===== src/rtl/d_phy_pkg.sv =====
// d_phy_pkg: shared constants and lane state type for the D-PHY lane receiver
package d_phy_pkg;
   localparam logic [7:0] SYNC_BYTE_DEFAULT = 8'hB8;
   localparam int BYTE_BITS = 8;
   typedef enum logic {HUNT, RECEIVE} lane_state_t;
endpackage


===== src/rtl/d_phy_lane_receiver_if.sv =====
// d_phy_lane_receiver_if: lane pins in, deserialized byte stream out, for one D-PHY lane
interface d_phy_lane_receiver_if
   import d_phy_pkg::*;
#(
   parameter int W = BYTE_BITS
);
   logic         data_p_i;
   logic         data_n_i;
   logic [W-1:0] data_o;
   logic         enable_o;
   logic         synced_o;
   modport master (output data_p_i, data_n_i, input data_o, enable_o, synced_o);
   modport slave (input data_p_i, data_n_i, output data_o, enable_o, synced_o);
endinterface


===== src/rtl/d_phy_lane_receiver.sv =====
// d_phy_lane_receiver: HS lane deserializer, locks byte alignment on the sync byte.
// Define D_PHY_DIFF_CHECK_EN to drop the lane back to HUNT when data_n != ~data_p.
module d_phy_lane_receiver
   import d_phy_pkg::*;
#(
   parameter int                    DATA_WIDTH = BYTE_BITS,
   parameter logic [DATA_WIDTH-1:0] SYNC_BYTE  = SYNC_BYTE_DEFAULT
) (
   input logic                  clock_i,
   input logic                  reset_ni,
   d_phy_lane_receiver_if.slave lane
);
   localparam int CNT_W = $clog2(DATA_WIDTH);
   lane_state_t           state_q;
   logic [DATA_WIDTH-1:0] shift_q, shift_d, data_q;
   logic [CNT_W-1:0]      cnt_q;
   logic                  enable_q;
   logic                  diff_err;
`ifdef D_PHY_DIFF_CHECK_EN
   assign diff_err = lane.data_n_i == lane.data_p_i;
`else
   assign diff_err = 1'b0;
`endif
   // Newest bit enters at the top so the earliest bit ends up in bit 0.
   assign shift_d = {lane.data_p_i, shift_q[DATA_WIDTH-1:1]};
   always_ff @(posedge clock_i or negedge reset_ni) begin
      if (!reset_ni) begin
         state_q  <= HUNT;
         shift_q  <= '0;
         cnt_q    <= '0;
         data_q   <= '0;
         enable_q <= 1'b0;
      end else begin
         enable_q <= 1'b0;
         if (diff_err) begin
            state_q <= HUNT;
            shift_q <= '0;
            cnt_q   <= '0;
         end else begin
            shift_q <= shift_d;
            if (state_q == HUNT) begin
               if (shift_d == SYNC_BYTE) begin
                  state_q <= RECEIVE;
                  cnt_q   <= '0;
               end
            end else begin
               cnt_q <= cnt_q + 1'b1;
               if (cnt_q == CNT_W'(DATA_WIDTH - 1)) begin
                  data_q   <= shift_d;
                  enable_q <= 1'b1;
               end
            end
         end
      end
   end
   assign lane.data_o   = data_q;
   assign lane.enable_o = enable_q;
   assign lane.synced_o = (state_q == RECEIVE);
endmodule


===== src/flat_wrapper.sv =====
// flat-port wrapper written by rule: the top's interface ports become plain ports
module d_phy_lane_receiver_flat import d_phy_pkg::*;
#(
   parameter int                    DATA_WIDTH = BYTE_BITS,
   parameter logic [DATA_WIDTH-1:0] SYNC_BYTE  = SYNC_BYTE_DEFAULT
)
  (clock_i, reset_ni, lane_data_p_i, lane_data_n_i, lane_data_o, lane_enable_o, lane_synced_o);
  d_phy_lane_receiver_if lane_i ();
  input logic clock_i;
  input logic reset_ni;
  input wire logic [$bits(lane_i.data_p_i)-1:0] lane_data_p_i;
  input wire logic [$bits(lane_i.data_n_i)-1:0] lane_data_n_i;
  output wire logic [$bits(lane_i.data_o)-1:0] lane_data_o;
  output wire logic [$bits(lane_i.enable_o)-1:0] lane_enable_o;
  output wire logic [$bits(lane_i.synced_o)-1:0] lane_synced_o;
  assign lane_i.data_p_i = lane_data_p_i;
  assign lane_i.data_n_i = lane_data_n_i;
  assign lane_data_o = lane_i.data_o;
  assign lane_enable_o = lane_i.enable_o;
  assign lane_synced_o = lane_i.synced_o;
  d_phy_lane_receiver #(.DATA_WIDTH(DATA_WIDTH), .SYNC_BYTE(SYNC_BYTE)) u_core (.clock_i(clock_i), .reset_ni(reset_ni), .lane(lane_i));
endmodule

===== config.mk =====
export PLATFORM = ihp-sg13g2
export DESIGN_NAME = d_phy_lane_receiver_flat
export DESIGN_NICKNAME = d
export VERILOG_FILES = /design/src/rtl/d_phy_pkg.sv /design/src/rtl/d_phy_lane_receiver_if.sv /design/src/rtl/d_phy_lane_receiver.sv /design/src/flat_wrapper.sv
export SDC_FILE = /design/constraint.sdc
export NUM_CORES = 1
export LEC_CHECK = 0
export ABC_AREA = 1
export BUFFER_PORTS_ARGS = -buffer_cell sg13g2_buf_2
export CORE_AREA = 24 24 89 92
export CTS_CLUSTER_SIZE = 4
export DETAILED_ROUTE_END_ITERATION = 8
export DIE_AREA = 0 0 113 116
export SYNTH_ARGS = -nofsm -noshare
export SYNTH_HDL_FRONTEND = slang
export SYNTH_SLANG_ARGS = --single-unit

===== constraint.sdc =====
create_clock -name clock_i -period 1.5 [get_ports clock_i]
set_clock_uncertainty 0.1 [all_clocks]
set_input_delay 0.075 -clock clock_i [delete_from_list [all_inputs] [get_ports clock_i]]
set_output_delay 0.075 -clock clock_i [all_outputs]
set_load 0.02 [all_outputs]

===== ihp-sg13g2_excerpts/config.mk =====
# Excerpt of ihp-sg13g2/config.mk
# The design's config.mk overrides what is set with ?=.
export DONT_USE_CELLS += \
sg13g2_lgcp_1 \
sg13g2_sighold \
sg13g2_slgcp_1 \
sg13g2_dfrbp_2
export IO_PLACER_V ?= Metal2
export IO_PLACER_H ?= Metal3
export MIN_ROUTING_LAYER    ?= Metal2
export MAX_ROUTING_LAYER    ?= Metal5

===== ihp-sg13g2_excerpts/tech.lef =====
# Excerpt of ihp-sg13g2/lef/sg13g2_tech.lef
LAYER Metal2
  TYPE ROUTING ;
  DIRECTION VERTICAL ;
  PITCH 0.48 ;
  WIDTH 0.20 ;
END Metal2
LAYER Metal3
  TYPE ROUTING ;
  DIRECTION HORIZONTAL ;
  PITCH 0.42 ;
  WIDTH 0.20 ;
END Metal3
LAYER Metal4
  TYPE ROUTING ;
  DIRECTION VERTICAL ;
  PITCH 0.48 ;
  WIDTH 0.20 ;
END Metal4
LAYER Metal5
  TYPE ROUTING ;
  DIRECTION HORIZONTAL ;
  PITCH 0.42 ;
  WIDTH 0.20 ;
END Metal5
# Excerpt of ihp-sg13g2/lef/sg13g2_stdcell.lef
SITE CoreSite
  CLASS CORE ;
  SIZE 0.48 BY 3.78 ;
END CoreSite

===== ihp-sg13g2_excerpts/setRC.tcl =====
# Excerpt of ihp-sg13g2/setRC.tcl
# kohm/um and pF/um, for estimates until the routed wires are extracted.
set_layer_rc -layer Metal2 -resistance 2.53519E-03 -capacitance 1.69121E-04
set_layer_rc -layer Metal3 -resistance 1.54329E-03 -capacitance 1.82832E-04
set_layer_rc -layer Metal4 -resistance 6.31424E-04 -capacitance 1.66454E-04
set_layer_rc -layer Metal5 -resistance 6.84051E-04 -capacitance 8.57431E-05
set_wire_rc -signal -resistance 2.07259E-03 -capacitance 1.73072E-04
set_wire_rc -clock -resistance 2.48603E-03 -capacitance 1.44812E-04

===== ihp-sg13g2_excerpts/cells.lib =====
/* Excerpt of the cell library that the flow read, with its values unchanged. Cells: for some kinds
   of gate, the type with the most total area after synthesis of the first run. It also covers part
   of the worst setup path after layout of the first run. Delay tables are given for some arcs of
   that path. Everything else is left out. */
/* ihp-sg13g2/lib/sg13g2_stdcell_typ_1p20V_25C.lib */
library (sg13g2_stdcell_typ_1p20V_25C) {
  delay_model : table_lookup;
  capacitive_load_unit (1,pf);
  leakage_power_unit : "1pW";
  time_unit : "1ns";
  voltage_unit : "1V";
  nom_temperature : 25;
  nom_voltage : 1.2;
  operating_conditions (sg13g2_stdcell_typ_1p20V_25C) {
    process : 1;
    temperature : 25;
    voltage : 1.2;
  }
  lu_table_template (TIMING_DELAY_7x7ds1) {
    variable_1 : input_net_transition;
    variable_2 : total_output_net_capacitance;
  }
  cell (sg13g2_buf_1) {
    area : 7.2576;
    pin (X) {
      direction : "output";
      function : "A";
      max_capacitance : 0.3;
      timing () {
        related_pin : "A";
        timing_sense : positive_unate;
        timing_type : combinational;
        cell_fall (TIMING_DELAY_7x7ds1) {
          index_1 ("0.0186, 0.0966, 0.174, 0.3294, 0.6408, 1.263, 2.5074");
          index_2 ("0.001, 0.0234, 0.039, 0.0648, 0.108, 0.18, 0.3");
          values ( \
            "0.0526983, 0.107891, 0.142774, 0.200168, 0.296146, 0.455843, 0.722237", \
            "0.0854813, 0.142136, 0.177085, 0.234525, 0.330515, 0.491617, 0.756459", \
            "0.105421, 0.163464, 0.198522, 0.256115, 0.352066, 0.511884, 0.778005", \
            "0.132725, 0.194589, 0.229552, 0.287209, 0.383192, 0.54323, 0.809102", \
            "0.16867, 0.237272, 0.27227, 0.32979, 0.425438, 0.585066, 0.851331", \
            "0.212305, 0.292907, 0.329177, 0.387075, 0.482603, 0.641712, 0.908017", \
            "0.262584, 0.362418, 0.402889, 0.463657, 0.559591, 0.719389, 0.985341" \
          );
        }
      }
    }
    pin (A) {
      direction : "input";
      capacitance : 0.00226339;
    }
  }
  cell (sg13g2_dfrbpq_1) {
    area : 48.9888;
    cell_leakage_power : 510.516;
    pin (Q) {
      direction : "output";
      function : "IQ";
      max_capacitance : 0.3;
      timing () {
        related_pin : "CLK";
        timing_sense : non_unate;
        timing_type : rising_edge;
        cell_rise (TIMING_DELAY_7x7ds1) {
          index_1 ("0.0186, 0.0966, 0.174, 0.3294, 0.6408, 1.263, 2.5074");
          index_2 ("0.001, 0.0234, 0.039, 0.0648, 0.108, 0.18, 0.3");
          values ( \
            "0.156312, 0.221556, 0.264872, 0.336742, 0.456284, 0.655461, 0.98727", \
            "0.193883, 0.259702, 0.303134, 0.374646, 0.494267, 0.693571, 1.02603", \
            "0.219552, 0.28525, 0.328671, 0.400172, 0.519756, 0.718981, 1.05283", \
            "0.258003, 0.323679, 0.367198, 0.438686, 0.558207, 0.75734, 1.0894", \
            "0.313349, 0.378983, 0.422406, 0.494019, 0.613563, 0.812697, 1.14462", \
            "0.389671, 0.455303, 0.498808, 0.570266, 0.689911, 0.889149, 1.22102", \
            "0.492522, 0.55849, 0.601935, 0.673454, 0.793027, 0.992345, 1.32417" \
          );
        }
      }
    }
    pin (CLK) {
      direction : "input";
      capacitance : 0.00276968;
    }
    pin (D) {
      direction : "input";
      capacitance : 0.00141962;
    }
    pin (RESET_B) {
      direction : "input";
      capacitance : 0.00508666;
    }
    ff (IQ,IQN) {
      clear : "RESET_B'";
      clocked_on : "CLK";
      next_state : "D";
    }
  }
  cell (sg13g2_inv_1) {
    area : 5.4432;
    cell_leakage_power : 63.0032;
    pin (Y) {
      direction : "output";
      function : "!(A)";
      max_capacitance : 0.3;
    }
    pin (A) {
      direction : "input";
      capacitance : 0.00286745;
    }
  }
  cell (sg13g2_nand2_1) {
    area : 7.2576;
    cell_leakage_power : 81.2456;
    pin (Y) {
      direction : "output";
      function : "!(A*B)";
      max_capacitance : 0.3;
    }
    pin (A) {
      direction : "input";
      capacitance : 0.00288593;
    }
    pin (B) {
      direction : "input";
      capacitance : 0.00297812;
    }
  }
  cell (sg13g2_nand4_1) {
    area : 10.8864;
    pin (Y) {
      direction : "output";
      function : "!(A*B*C*D)";
      max_capacitance : 0.3;
      timing () {
        related_pin : "D";
        timing_sense : negative_unate;
        timing_type : combinational;
        cell_fall (TIMING_DELAY_7x7ds1) {
          index_1 ("0.0186, 0.0966, 0.174, 0.3294, 0.6408, 1.263, 2.5074");
          index_2 ("0.001, 0.0234, 0.039, 0.0648, 0.108, 0.18, 0.3");
          values ( \
            "0.0829563, 0.26089, 0.383439, 0.585524, 0.924268, 1.4886, 2.429", \
            "0.108794, 0.289985, 0.412895, 0.615797, 0.954387, 1.51909, 2.45905", \
            "0.1265, 0.313436, 0.436884, 0.639755, 0.978807, 1.54337, 2.48389", \
            "0.15249, 0.354015, 0.480567, 0.684932, 1.02435, 1.58912, 2.53059", \
            "0.187634, 0.422377, 0.557601, 0.77073, 1.11463, 1.68012, 2.62139", \
            "0.228723, 0.531543, 0.685669, 0.918641, 1.28188, 1.86062, 2.80524", \
            "0.284925, 0.693449, 0.885356, 1.15815, 1.56272, 2.18255, 3.1595" \
          );
        }
      }
    }
    pin (A) {
      direction : "input";
      capacitance : 0.00287103;
    }
    pin (B) {
      direction : "input";
      capacitance : 0.00301034;
    }
    pin (C) {
      direction : "input";
      capacitance : 0.00302907;
    }
    pin (D) {
      direction : "input";
      capacitance : 0.00299934;
    }
  }
  cell (sg13g2_o21ai_1) {
    area : 9.072;
    cell_leakage_power : 126.64;
    pin (Y) {
      direction : "output";
      function : "!((A1+A2)*B1)";
      max_capacitance : 0.3;
    }
    pin (A1) {
      direction : "input";
      capacitance : 0.00337155;
    }
    pin (A2) {
      direction : "input";
      capacitance : 0.0033406;
    }
    pin (B1) {
      direction : "input";
      capacitance : 0.00320963;
    }
  }
}

# [Yosys cells after proc, flatten, opt, wreduce, memory -nomap -nowiden]
# Index checks and enable logic that the tools add are counted.
# W data, S select, Z words.
[classes] addsub=1 mul=0 n_div=0 magnitude_cmp=0 n_eq_ne=2 shifts=0 n_mux=6 n_bitwise=0 reduce_logical=2
[op_table] operator="$eq A8 B8 Y1 const B" n=1
[op_table] operator="$mux W3" n=2
[op_table] operator="$mux W1" n=4
[op_table] operator="$add A3 B1 Y3 const B" n=1
[op_table] operator="$eq A3 B3 Y1 const B" n=1
[op_table] operator="$reduce_and A2 Y1" n=1
[op_table] operator="$reduce_bool A2 Y1" n=1
[totals] reg_bits=21 latchBits=0 mem_bits_rw=0 mem_bits_ro=0 in_bits=4 out_inout_bits=10 word_cells=16 memories=0

# [Logic depth before layout (Yosys ltp)]
# Gate-level depths: netlist of the first run.
[depth] depth_word=3 mapped_depth=6 depth_no_buf=6

# [Worst setup path after synthesis of the first run]
# Ideal clock, no wire load.
[synth_timing] path_type="register -> register" startpoint="reg u_core.state_q (netlist: u_core.lane.synced_o)" endpoint="reg u_core.data_q[0] (netlist: u_core.lane.data_o[0])" setup_time_ns=0.122 arrival_ns=0.637 t_required_ns=1.278 path_slack_ns=0.641 stages_incl_launch_ff=6 path_buffers=2 period_less_slack_ns=0.859 path_cell_list="dfrbpq_1 nand4_1 buf_4 buf_16 nand2_1 o21ai_1"
[synth_between] elab_chain_cells=1
[synth_lines] element="start, declared" line="d_phy_lane_receiver.sv:14" rtl="lane_state_t state_q;"
[synth_lines] element="start signal, assigned" line="d_phy_lane_receiver.sv:28" rtl="state_q <= HUNT;"
[synth_lines] element="start signal, assigned" line="d_phy_lane_receiver.sv:36" rtl="state_q <= HUNT;"
[synth_lines] element="start signal, assigned" line="d_phy_lane_receiver.sv:43" rtl="state_q <= RECEIVE;"
[synth_lines] element="$reduce_and A2 Y1 (no line)"
[synth_lines] element="end signal, assigned" line="d_phy_lane_receiver.sv:49" rtl="data_q <= shift_d;"
[synth_lines] element="end, declared" line="d_phy_lane_receiver.sv:15" rtl="logic [DATA_WIDTH-1:0] shift_q, shift_d, data_q;"
# Every way passes these cells.
# A chain may end at the register's enable or synchronous reset.

# [Worst setup path after layout of the first run]
[layout_timing] startpoint="reg u_core.cnt_q[1]" endpoint="reg u_core.data_q[7] (netlist: u_core.lane.data_o[7])"
[layout_between] elab_chain_cells=2
[layout_lines] element="start, declared" line="d_phy_lane_receiver.sv:16" rtl="logic [CNT_W-1:0] cnt_q;"
[layout_lines] element="start signal, assigned" line="d_phy_lane_receiver.sv:47" rtl="cnt_q <= cnt_q + 1'b1;"
[layout_lines] element="$eq A3 B3 Y1" line="d_phy_lane_receiver.sv:48" rtl="if (cnt_q == CNT_W'(DATA_WIDTH - 1)) begin"
[layout_lines] element="$reduce_and A2 Y1 (no line)"
# Every way passes these cells.

# [Use of the excerpt's cells after synthesis of the first run]
[synth_cells_by_type] cell="dfrbpq_1" n=20 area_um2=979.8
[synth_cells_by_type] cell="nand2_1" n=19 area_um2=137.9
[synth_cells_by_type] cell="o21ai_1" n=8 area_um2=72.6
[synth_cells_by_type] cell="inv_1" n=11 area_um2=59.9
[synth_cells_by_type] cell="nand4_1" n=1 area_um2=10.9
[synth_cells_by_type] cell="other types (5)" n=12 area_um2=147.0
[synth_cells_by_type] cell="all cells" n=71 area_um2=1408.0

# [Cell delays on the worst setup path of the routed design of the first run]
# Extracted parasitics: loads include the wires, and delays are computed at the effective capacitance, not at the whole load.
[layout_path_start] path_type="register -> register" launch_clock_arrival_ns=0.1804
[layout_arcs] cell="dfrbpq_1" arc="CLK to Q" edges="rise to rise" wire_delay_in_ns=0.0000 input_slew_ns=0.0523 fanout=5 output_load_pF=0.0206 cell_delay_ns=0.2299 t_out_ns=0.4102
[layout_arcs] cell="nand4_1" arc="D to Y" edges="rise to fall" wire_delay_in_ns=0.0001 input_slew_ns=0.0911 fanout=8 output_load_pF=0.0344 cell_delay_ns=0.3740 t_out_ns=0.7844
[layout_arcs] cell="buf_1" arc="A to X" edges="fall to fall" wire_delay_in_ns=0.0005 input_slew_ns=0.3951 fanout=4 output_load_pF=0.0150 cell_delay_ns=0.1797 t_out_ns=0.9646
[layout_arcs] cell="o21ai_1" arc="A2 to Y" edges="fall to rise" wire_delay_in_ns=0.0001 input_slew_ns=0.0632 fanout=1 output_load_pF=0.0031 cell_delay_ns=0.0902 t_out_ns=1.0550
[layout_path_end] arrival_ns=1.0550 t_required_ns=1.4577 path_slack_ns=0.4027

==> results of run 1 <==
## final cells by class
type	instances	area (um2)
Inverter	11	59.9
Fill cell	276	2590
Clock buffer	5	45.4
Timing Repair Buffer	20	185
Multi-Input combinational cell	38	308
Sequential cell	20	980
## metrics by stage
stage                     total power [uW]  std cells  instance area [um2]  hold slack, ns  utilization [%]
after detailed placement               767         87                 1500          0.0842             36.0
after CTS                              936         94                 1580           0.117             37.9
after global placement                 767         87                 1500          0.0854             36.0
final                                  927         94                 1580           0.116             37.9
after global routing                   956         94                 1580           0.129             37.9
after floorplan                        747         71                 1410         0.00723                -
## cell usage after synthesis
library cell | number | area, um2
dfrbpq_1 | 20 | 980
nand3_1 | 6 | 54.4
inv_1 | 11 | 59.9
buf_16 | 1 | 45.4
nand2b_1 | 2 | 18.1
nand4_1 | 1 | 10.9
nand2_1 | 19 | 138
buf_4 | 1 | 14.5
o21ai_1 | 8 | 72.6
nor2_1 | 2 | 14.5
## routing by layer
layer	GRT usage, %	routed length (um)	vias up
Metal1	-	-	284
Metal2	5.34	1040	227
Metal3	3.84	882	0
Metal4	0	0	0
Metal5	0	0	-
## worst reg2reg max path, delay by kind of cell, from the launching register on
kind	cells	stage delay (ns)
buffers and inverters	1	0.18
and+or+nand+nor	1	0.37
DFF	1	0.23
AOI/OAI and AO/OA	1	0.09
## power by group through the flow
stage	Combinational, uW	Clock (uW)	Sequential (uW)
floorplan	8.79	0	738
global placement	34.8	0	732
detailed placement	34.9	0	732
CTS	38.3	174	723
global route	41.3	191	724
finish	36.8	167	723
## final timing paths
check | startpoint | to | slack, ns | cells past startpoint
setup / recovery | u_core.cnt_q[1] | u_core.lane.data_o[7] | 0.40 | 3
hold / removal | u_core.shift_q[2] | u_core.shift_q[1] | 0.12 | 0
setup reg to reg | u_core.cnt_q[1] | u_core.lane.data_o[7] | 0.40 | 3
hold reg to reg | u_core.shift_q[2] | u_core.shift_q[1] | 0.12 | 0
max in group asynchronous | reset_ni | u_core.lane.enable_o | 0.64 | 3
min in group asynchronous | reset_ni | u_core.shift_q[4] | 0.37 | 2
## sequential cells by signal (all words and copies together) (netlist names)
signal	flops
u_core.lane.enable_o	1
u_core.shift_q	7
u_core.cnt_q	3
u_core.lane.synced_o	1
u_core.lane.data_o	8
## cells by family after synthesis
kind of cell,synth area share (%)
AND/OR/NAND/NOR,16.8
flip-flops,69.6
buffers and inverters,8.51
AO/OA/AOI/OAI,5.15
==> summary.md, run 1 <==
| Metric | Value |
|---|---|
| Pleak | 0.166 uW |
| Mapped Avg Cell Area | 19.8 um2 |
| Slew @ Worst Pin | 0.395 ns |
| Post-CTS sizing | 0 |
| Setup TNS | 0 ns |
| IO Pins | 14 |
| First drt pass iteration count | 4 |
| CTS buffer count | 5 |
| Slew HR | 84.2% |
| Yosys warns | 1 |
| Worst EP arrival | 1.05 ns |
| RSZ-0062 raised after global routing | no |
| Max stage delay on crit path | 0.37 ns |
| Detail Route Antenna Nets | 0 |
| Critical Path RT | 1.46 ns |
| PortBufs | 12 |
| Tap cells | 0 |
| DR WL/cell | 20.5 um |
| Clock tree buffer depth | 2 |
| Worst-path cell chain | nand4_1 > buf_1 > o21ai_1 |
| PwrDens | approximately 600 nW/um2 |
| DR vias | around 500 |
| Global route overflow | 0 |
| H-tree levels | 2 |
| Maximum vdd drop | 0.00536 V |
| Horiz. Die Dim | 113 um |
| Cell count after synthesis | a little over 70 |
| Area growth syn-to-layout | 12.1% |
| Library cells used by synthesis | 10 |
| First-pass GRT wire length | 3.17 mm |
| Final RePlAce weighted congestion | 0.498 |
| Postcts setup bufs | 0 |
| Critical Path End Type | flip-flop |
| Clk sinks | 20 |
| Crit Path Category | reg -> reg |
| Cell Area, Synth | between 1000 and 1500 um2 |
| Final hold vios | 0 |
| Clock root buffer master | buf_2 |
| Net Sw Frac | 13.9% |
| Initial antenna violation count | 0 |
| Die height | roughly 120 um |
| Post-layout min period | 1.10 ns |
| Synthesized flop and latch total | 20 |
| Post-layout nets | 100 |
| Synthesized Nets | 75 |
| PnR worst setup slack | 0.403 ns |
| Most frequent cells in the layout | 20 x dfrbpq_1, 19 x nand2_1, 17 x buf_2, 11 x inv_1, 8 x o21ai_1 |
| Vias per inst | 5.44 |
| Initial DRC count | 39 |
| Maximum number of pins on one net before global-route repair | 9 |
| Critical path peak fanout | 8 |
| Drt total wl | 1.93 mm |
| Sequential Power Share | 78.0% |
| Clock Power Share | 18.1% |
| Die ar. | 13100 um2 |
| Max-fanout violation count | 0 |
| Slew Limit Fails | 0 |
| Status | completed |
| Number of global-route vias before repair | 524 |
| Hold Crit Class | reg -> reg |
| Sequential area share after synthesis | around 70% |
| Share of cells above drive strength 1 | 18.1% |
| Setup violators final | 0 |
| Row count | 17 |
| Post-DP HPWL | about 1.5 mm |
| Max Freq | 911 MHz |
| Place WS | 0.415 ns |
| Critical path buffer and inverter count | 1 |
| CP max stage cell | nand4_1 |
| Maxcap violations | 0 |
| Hold-fix buffers, CTS | 2 |
| CTS tree | done |
| Clk slew on worst S/H paths | 0.05 ns |
| Clock Latency Late Sink | 0.18 ns |
| Commonest non-fill, non-tap cell in the layout | dfrbpq_1 |
| Comb pwr share | 4.0% |
| Tcrit/Tclk final | ~73% |
| Initial core utilization | between 30 and 40% |
| Critical path's top delay family | simple AND/OR/NAND/NOR gates |
| Core Area | about 4200 um2 |
| N_diodes | 0 |
| DRC | 0 |
| Net switching power | 129 uW |
| CP Launch Type | flip-flop |
| Pint | 798 uW |
| Gr usage total | roughly 2.3% |
Power figures use the tool's default switching activity.
==> run 2, diff against run 1 <==
- ABC_AREA: 1 -> 0
- CORE_AREA: 24 24 89 92 -> 24 24 87 90
- DIE_AREA: 0 0 113 116 -> 0 0 111 114
- clock period: 1.5 -> 1 ns (I/O delays scaled with it)
==> run 2 against run 1 <==
Against the previous run: wire length down 11%; highest routed layer unchanged; cell area fell by 2.6%; sequential cell count unchanged; via count decreased by 24%; register-to-register slack worse by 0.30 ns; largest power group unchanged; clock-buffer cell count did not move; critical endpoint is now u_core.cnt_q[2].
==> summary.md, run 2 <==
| Metric | Value |
|---|---|
| First-pass GRT wire length | 2.82 mm (-11%) |
| Most frequent cells in the layout | 20 x dfrbpq_1, 18 x buf_2, 8 x mux2_1, 6 x nand2_1, 5 x buf_1 |
| Clk sinks | 20 (unchanged) |
| Initial core utilization | 34.7% (+0.87 points) |
| Register area | 980 um2 (unchanged) |
| Maxcap violations | 0 (unchanged) |
| Tap cells | 0 (unchanged) |
| IO Pins | 14 (unchanged) |
| Final RePlAce weighted congestion | 0.490 (-1.6%) |
| Slew @ Worst Pin | 0.221 ns (-0.174 ns) |
| Post-layout min period | roughly 0.94 ns |
| Maximum number of pins on one net before global-route repair | 9 (unchanged) |
| Setup violators final | 0 (unchanged) |
| Predominant post-synthesis flop cell | dfrbpq_1 |
| Synthesized flop and latch total | 20 (unchanged) |
| Multi-input logic area | 319 um2 (+3.5%) |
| Number of global-route vias before repair | 441 (-16%) |
| Mapped Avg Cell Area | 26.9 um2 (+36%) |
| Critical path's top delay family | buffers and inverters |
| PortBufs | 12 (unchanged) |
| Worst-case hold slack | 0.123 ns (+0.00681 ns) |
| H-tree levels | 2 (unchanged) |
| Worst-path cell chain | dlygate4sd3_1 > buf_2 > and2_1 > nand4_1 > nand2_1 > o21ai_1 |
| CP Launch Type | primary input |
| Die height | 114 um (-1.7%) |
| R2R setup slack | 0.10 ns (-0.30 ns) |
| Final Total Pwr | 2070 uW (+120%) |
| Library cells used by synthesis | 13 (+3) |
| Count leader, synth | dfrbpq_1 |
| Initial DRC count | 13 (-67%) |
| Final core utilization | 40.4% (+2.5 points) |
| Max stage delay on crit path | 0.34 ns (-0.03 ns) |
| Tcrit/Tclk final | 94.2% |
| DR vias | 386 (-24%) |
| Fill cells | 240 (-13%) |
| Core Area | 3800 um2 (-8.7%) |
| Critical path buffer and inverter count | 2 (+1) |
| CTS buffer count | 5 (unchanged) |
| Yosys warns | 1 (unchanged) |
| Maximum vdd drop | 0.00724 V (+35%) |
| PwrDens | 1350 nW/um2 (+130%) |
| First drt pass iteration count | 3 (-1) |
| DR WL/cell | 23.5 um (+15%) |
| Postcts setup bufs | 0 (unchanged) |
| Critical path peak fanout | 4 (-4) |
| CP max stage cell | dlygate4sd3_1 |
| Hold Crit Class | reg -> reg |
| Final hold vios | 0 (unchanged) |
| Cell count after synthesis | 49 (-31%) |
| Area growth syn-to-layout | 16.5% |
| Slew Limit Fails | 0 (unchanged) |
| Cell Area, Synth | 1320 um2 (-6.3%) |
| Detail Route Antenna Nets | 0 (unchanged) |
| Top cells by count, synth | 20 x dfrbpq_1, 8 x mux2_1, 6 x nand2_1 |
| Initial antenna violation count | 0 (unchanged) |
| Pleak | 0.148 uW (-11%) |
| Clk slew on worst S/H paths | 0.06 ns (about the same) |
| Top cells by area, synth | dfrbpq_1 74%, mux2_1 11%, nand2_1 3.3% |
| Yosys top cell area share | 74.3% (+4.7 points) |
| Status | completed |
| Dominant cell type by area after synthesis | dfrbpq_1 |
| Die ar. | 12700 um2 (-3.5%) |
| Max-fanout violation count | 0 (unchanged) |
| Commonest non-fill, non-tap cell in the layout | dfrbpq_1 |
| Worst EP arrival | 0.91 ns (-0.14 ns) |
| N_diodes | 0 (unchanged) |
| Share of cells above drive strength 1 | 24.7% (+6.6 points) |
| RSZ-0062 raised after global routing | no |
| Synthesized Nets | 53 (-29%) |
| Clock Latency Late Sink | 0.18 ns (about the same) |
| Sequential area share after synthesis | 74.3% (+4.7 points) |
| Critical Path End Type | flip-flop |
| Post-layout nets | 79 (-21%) |
| CTS tree | done |
| DRC | 0 (unchanged) |
| Slew HR | 91.2% (+6.9 points) |
| Critical Path RT | 0.96 ns (-0.50 ns) |
| Clock root buffer master | buf_2 |
| Setup TNS | 0 ns (unchanged) |
| Row count | 16 (-1) |
| Drt total wl | 1.71 mm (-11%) |
| Max Freq | 1060 MHz |
| Gr usage total | 2.20% (-0.062 points) |
| Global route overflow | 0 (unchanged) |
| Horiz. Die Dim | 111 um (-1.8%) |
| Post-DP HPWL | 1.34 mm (-10%) |
| Vias per inst | 5.29 (-2.7%) |
| Max reg flops | 8 (unchanged) |
| Crit Path Category | in -> reg |
| Clock tree buffer depth | 2 (unchanged) |
run 2: cell count changes after synthesis:
cell	change
and2_1	+1
buf_16	-1
inv_1	-10
mux2_1	+8
nand2_1	-13
nand3_1	-6
nand4_1	+1
nor2_1	-1
nor2b_1	+2
o21ai_1	-5
xnor2_1	+1
xor2_1	+1
run 2: stage by stage:
stage	setup slack (ns)	instance area, um2	cells
floorplan	0.122	1320	49
detailed placement	0.0972	1460	66
global placement	0.102	1460	66
finish	0.0577	1540	73
global route	0.0161	1540	73
CTS	0.0643	1520	72
run 2: worst reg2reg max path, stage by stage, from the launching register on:
cell and delay, ns:
dfrbpq_1 0.20, nor2b_1 0.11, nand4_1 0.23, nand2_1 0.09
o21ai_1 0.06
run 2: cell type report:
| class | instances | share of cell area, % |
|---|---|---|
| clock buffer | 5 | 2.95 |
| sequential | 20 | 63.8 |
| inverter | 1 | 0.354 |
| multi-input combinational | 27 | 20.8 |
| timing repair buffer | 20 | 12.2 |
run 2: final timing paths:
path	from	to	depth (start not counted)
worst min register to register	u_core.shift_q[3]	u_core.shift_q[2]	0
min in group asynchronous	reset_ni	u_core.cnt_q[1]	2
worst max register to register	u_core.shift_q[5]	u_core.cnt_q[2]	4
worst min-delay path	u_core.shift_q[3]	u_core.shift_q[2]	0
worst max-delay path	lane_data_p_i	u_core.cnt_q[2]	6
max in group asynchronous	reset_ni	u_core.shift_q[1]	3
run 2: cell families after synthesis:
kind of cell	count (synthesis)	synth area share, %
multiplexers	8	11.0
XOR/XNOR	2	2.20
AND/OR/NAND/NOR	14	8.94
flip-flops	20	74.3
buffers and inverters	2	1.51
AO/OA/AOI/OAI	3	2.06
run 2: per-layer routing:
| metal | global-route usage, % | wire [um] |
|---|---|---|
| Metal2 | 5.32 | 916 |
| Metal4 | 0 | 0 |
| Metal3 | 3.69 | 795 |
| Metal5 | 0 | 0 |
run 2: repair_timing:
| action | 4_1_cts | 5_1_grt |
|---|---|---|
| hold buffers | 1 | 1 |
| gates resized for setup | 0 | 0 |
| hold endpoints to repair | 2 | 6 |
| setup endpoints to repair | 0 | 1 |
run 2: power breakdown:
group	internal (uW)	total [uW]	switching, uW
Combinational	203	395	192
Sequential	1360	1430	72.3
Clock	99.3	251	152
Total	1660	2070	416
==> run 3, diff against run 2 <==
- clock period: 1 -> 1.1 ns (I/O delays scaled with it)
==> run 3 against run 2 <==
Against the previous run: combinational power decreased by 13%; critical path depth is the same; via count increased by 6.2%; clock-buffer cell count is the same; sequential share of layout area up 0.30 points; worst hold slack got worse by 0.0021 ns; clock power fell by 10%; non-clock buffer count decreased by 1; register-to-register slack improved by 0.08 ns; global-route usage hardly changed; setup slack improved by 0.090 ns; largest power group unchanged; highest routed layer is now Metal4.
==> summary.md, run 3 (synthesized netlist as in run 2, its figures left out) <==
| Metric | Value |
|---|---|
| Area growth syn-to-layout | 16.0% |
| Fill cells | 231 (-3.8%) |
| Vias per inst | 5.69 (+7.7%) |
| Crit Path Category | in -> reg |
| Worst-path cell chain | dlygate4sd3_1 > buf_2 > and2_1 > nand4_1 > nand2_1 > o21ai_1 |
| Number of global-route vias before repair | 459 (+4.1%) |
| Post-layout min period | 0.953 ns |
| Slew @ Worst Pin | 0.216 ns (-0.00568 ns) |
| Clk slew on worst S/H paths | 0.06 ns (about the same) |
| PortBufs | 12 (unchanged) |
| Clock Latency Late Sink | 0.18 ns (about the same) |
| Place WS | 0.196 ns (+0.0986 ns) |
| Clock root buffer master | buf_2 |
| DR vias | 410 (+6.2%) |
| Max reg flops | 8 (unchanged) |
| Clock tree buffer depth | 2 (unchanged) |
| Critical Path End Type | flip-flop |
| Final RePlAce weighted congestion | 0.490 (unchanged) |
| Initial DRC count | 18 (+5) |
| Maximum number of pins on one net before global-route repair | 9 (unchanged) |
| Maxcap violations | 0 (unchanged) |
| Max-fanout violation count | 0 (unchanged) |
| Gr usage total | 2.23% (+0.025 points) |
| First drt pass iteration count | 2 (-1) |
| Hold Crit Class | reg -> reg |
| Die height | 114 um (unchanged) |
| CTS tree | done |
| Setup TNS | 0 ns (unchanged) |
| Initial antenna violation count | 0 (unchanged) |
| Horiz. Die Dim | 111 um (unchanged) |
| Reg-to-reg startpoint | u_core.cnt_q[0] |
| Status | completed |
| Final hold vios | 0 (unchanged) |
| Slew Limit Fails | 0 (unchanged) |
| Detail Route Antenna Nets | 0 (unchanged) |
| Row count | 16 (unchanged) |
| Clk sinks | 20 (unchanged) |
| CP max stage cell | dlygate4sd3_1 |
| Placed cells | 65 (-1.5%) |
| DRC | 0 (unchanged) |
| Max stage delay on crit path | 0.34 ns (about the same) |
| IO Pins | 14 (unchanged) |
| DR WL/cell | 24.2 um (+3.3%) |
| Post-DP HPWL | 1.37 mm (+2.6%) |
| Most frequent cells in the layout | 20 x dfrbpq_1, 18 x buf_2, 8 x mux2_1, 6 x nand2_1, 4 x buf_1 |
| Tap cells | 0 (unchanged) |
| Core Area | 3800 um2 (unchanged) |
| Critical path peak fanout | 4 (unchanged) |
| Setup violators final | 0 (unchanged) |
| Maximum vdd drop | 0.00234 V (-68%) |
| Hold_sp | u_core.shift_q[3] |
| Worst hold path stage count | 0 (unchanged) |
| Drt total wl | 1.74 mm (+1.9%) |
| Die ar. | 12700 um2 (unchanged) |
| RSZ-0062 raised after global routing | no |
| Worst EP arrival | 0.92 ns (about the same) |
| Global route overflow | 0 (unchanged) |
| Post-Layout Cell Count | 72 (-1.4%) |
| Slew HR | 91.4% (+0.23 points) |
| Critical Path RT | 1.07 ns (+0.11 ns) |
| Worst-case reg-to-reg path depth | 3 (-1) |
| Pleak | 0.150 uW (+1.3%) |
| Share of cells above drive strength 1 | 25.0% (+0.34 points) |
| PwrDens | 1230 nW/um2 (-8.8%) |
| PnR worst setup slack | 0.147 ns (+0.0898 ns) |
| CP Launch Point | lane_data_p_i |
| First-pass GRT wire length | 2.84 mm (+0.78%) |
| Initial core utilization | 34.7% (unchanged) |
| Commonest non-fill, non-tap cell in the layout | dfrbpq_1 |
| CTS buffer count | 5 (unchanged) |
| CP Launch Type | primary input |
| N_diodes | 0 (unchanged) |
| Max Freq | 1050 MHz |
| Post-layout nets | 78 (-1.3%) |
| Tcrit/Tclk final | 86.6% |
| Worst-case hold slack | 0.121 ns (-0.00213 ns) |
| H-tree levels | 2 (unchanged) |
## run 3: changes by cell type in the layout (fill, tap and decap cells not counted)
cell	previous run	this run
buf_1	5	4
## run 3: report_power, final
| group | internal (uW) | switching (uW) |
|---|---|---|
| combinational | 179 | 166 |
| sequential | 1230 | 78.7 |
| clock | 90.2 | 135 |
| total | 1500 | 380 |
## run 3: final cells by class
type / count / area (um2) / area share, %
sequential: 20 / 980 / 64.1
multi-input combinational: 27 / 319 / 20.9
timing repair buffer: 19 / 180 / 11.7
clock buffer: 5 / 45.4 / 2.97
inverter: 1 / 5.44 / 0.356
## run 3: what timing repair did
item                                   in CTS  in global routing
endpoints found under the hold margin       2                  4
setup buffers                               0                  0
hold buffers                                1                  1
gates resized for setup                     0                  0
## run 3: per-layer routing
layer / wire length, um / vias to the layer above / GRT usage (%) / part of all wire (%)
Metal1: - / 228 / - / -
Metal2: 896 / 180 / 5.48 / 51
Metal3: 846 / 2 / 3.67 / 49
Metal4: 2 / 0 / 0 / 0.11
Metal5: 0 / - / 0 / 0
## run 3: critical path, delay by kind of cell
kind / cells / cell delay [ns]
buffers and inverters: 2 / 0.42
AND/OR/NAND/NOR: 3 / 0.37
AO/OA/AOI/OAI: 1 / 0.06
## run 3: final timing paths
path	endpoint	slack, ns
min reg2reg	u_core.shift_q[2]	0.12
max reg2reg	u_core.lane.data_o[7]	0.18
max	u_core.cnt_q[1]	0.15
min	u_core.shift_q[2]	0.12
min in group asynchronous	u_core.cnt_q[1]	0.37
max in group asynchronous	u_core.lane.data_o[3]	0.30
## run 3: per-stage QoR
stage / total power (uW) / cell area (um2) / utilization (%)
after floorplan: 1530 / 1320 / -
after global placement: 1670 / 1450 / 38.2
after detailed placement: 1680 / 1450 / 38.2
after CTS: 1910 / 1510 / 39.8
after global routing: 1980 / 1530 / 40.2
final: 1880 / 1530 / 40.2
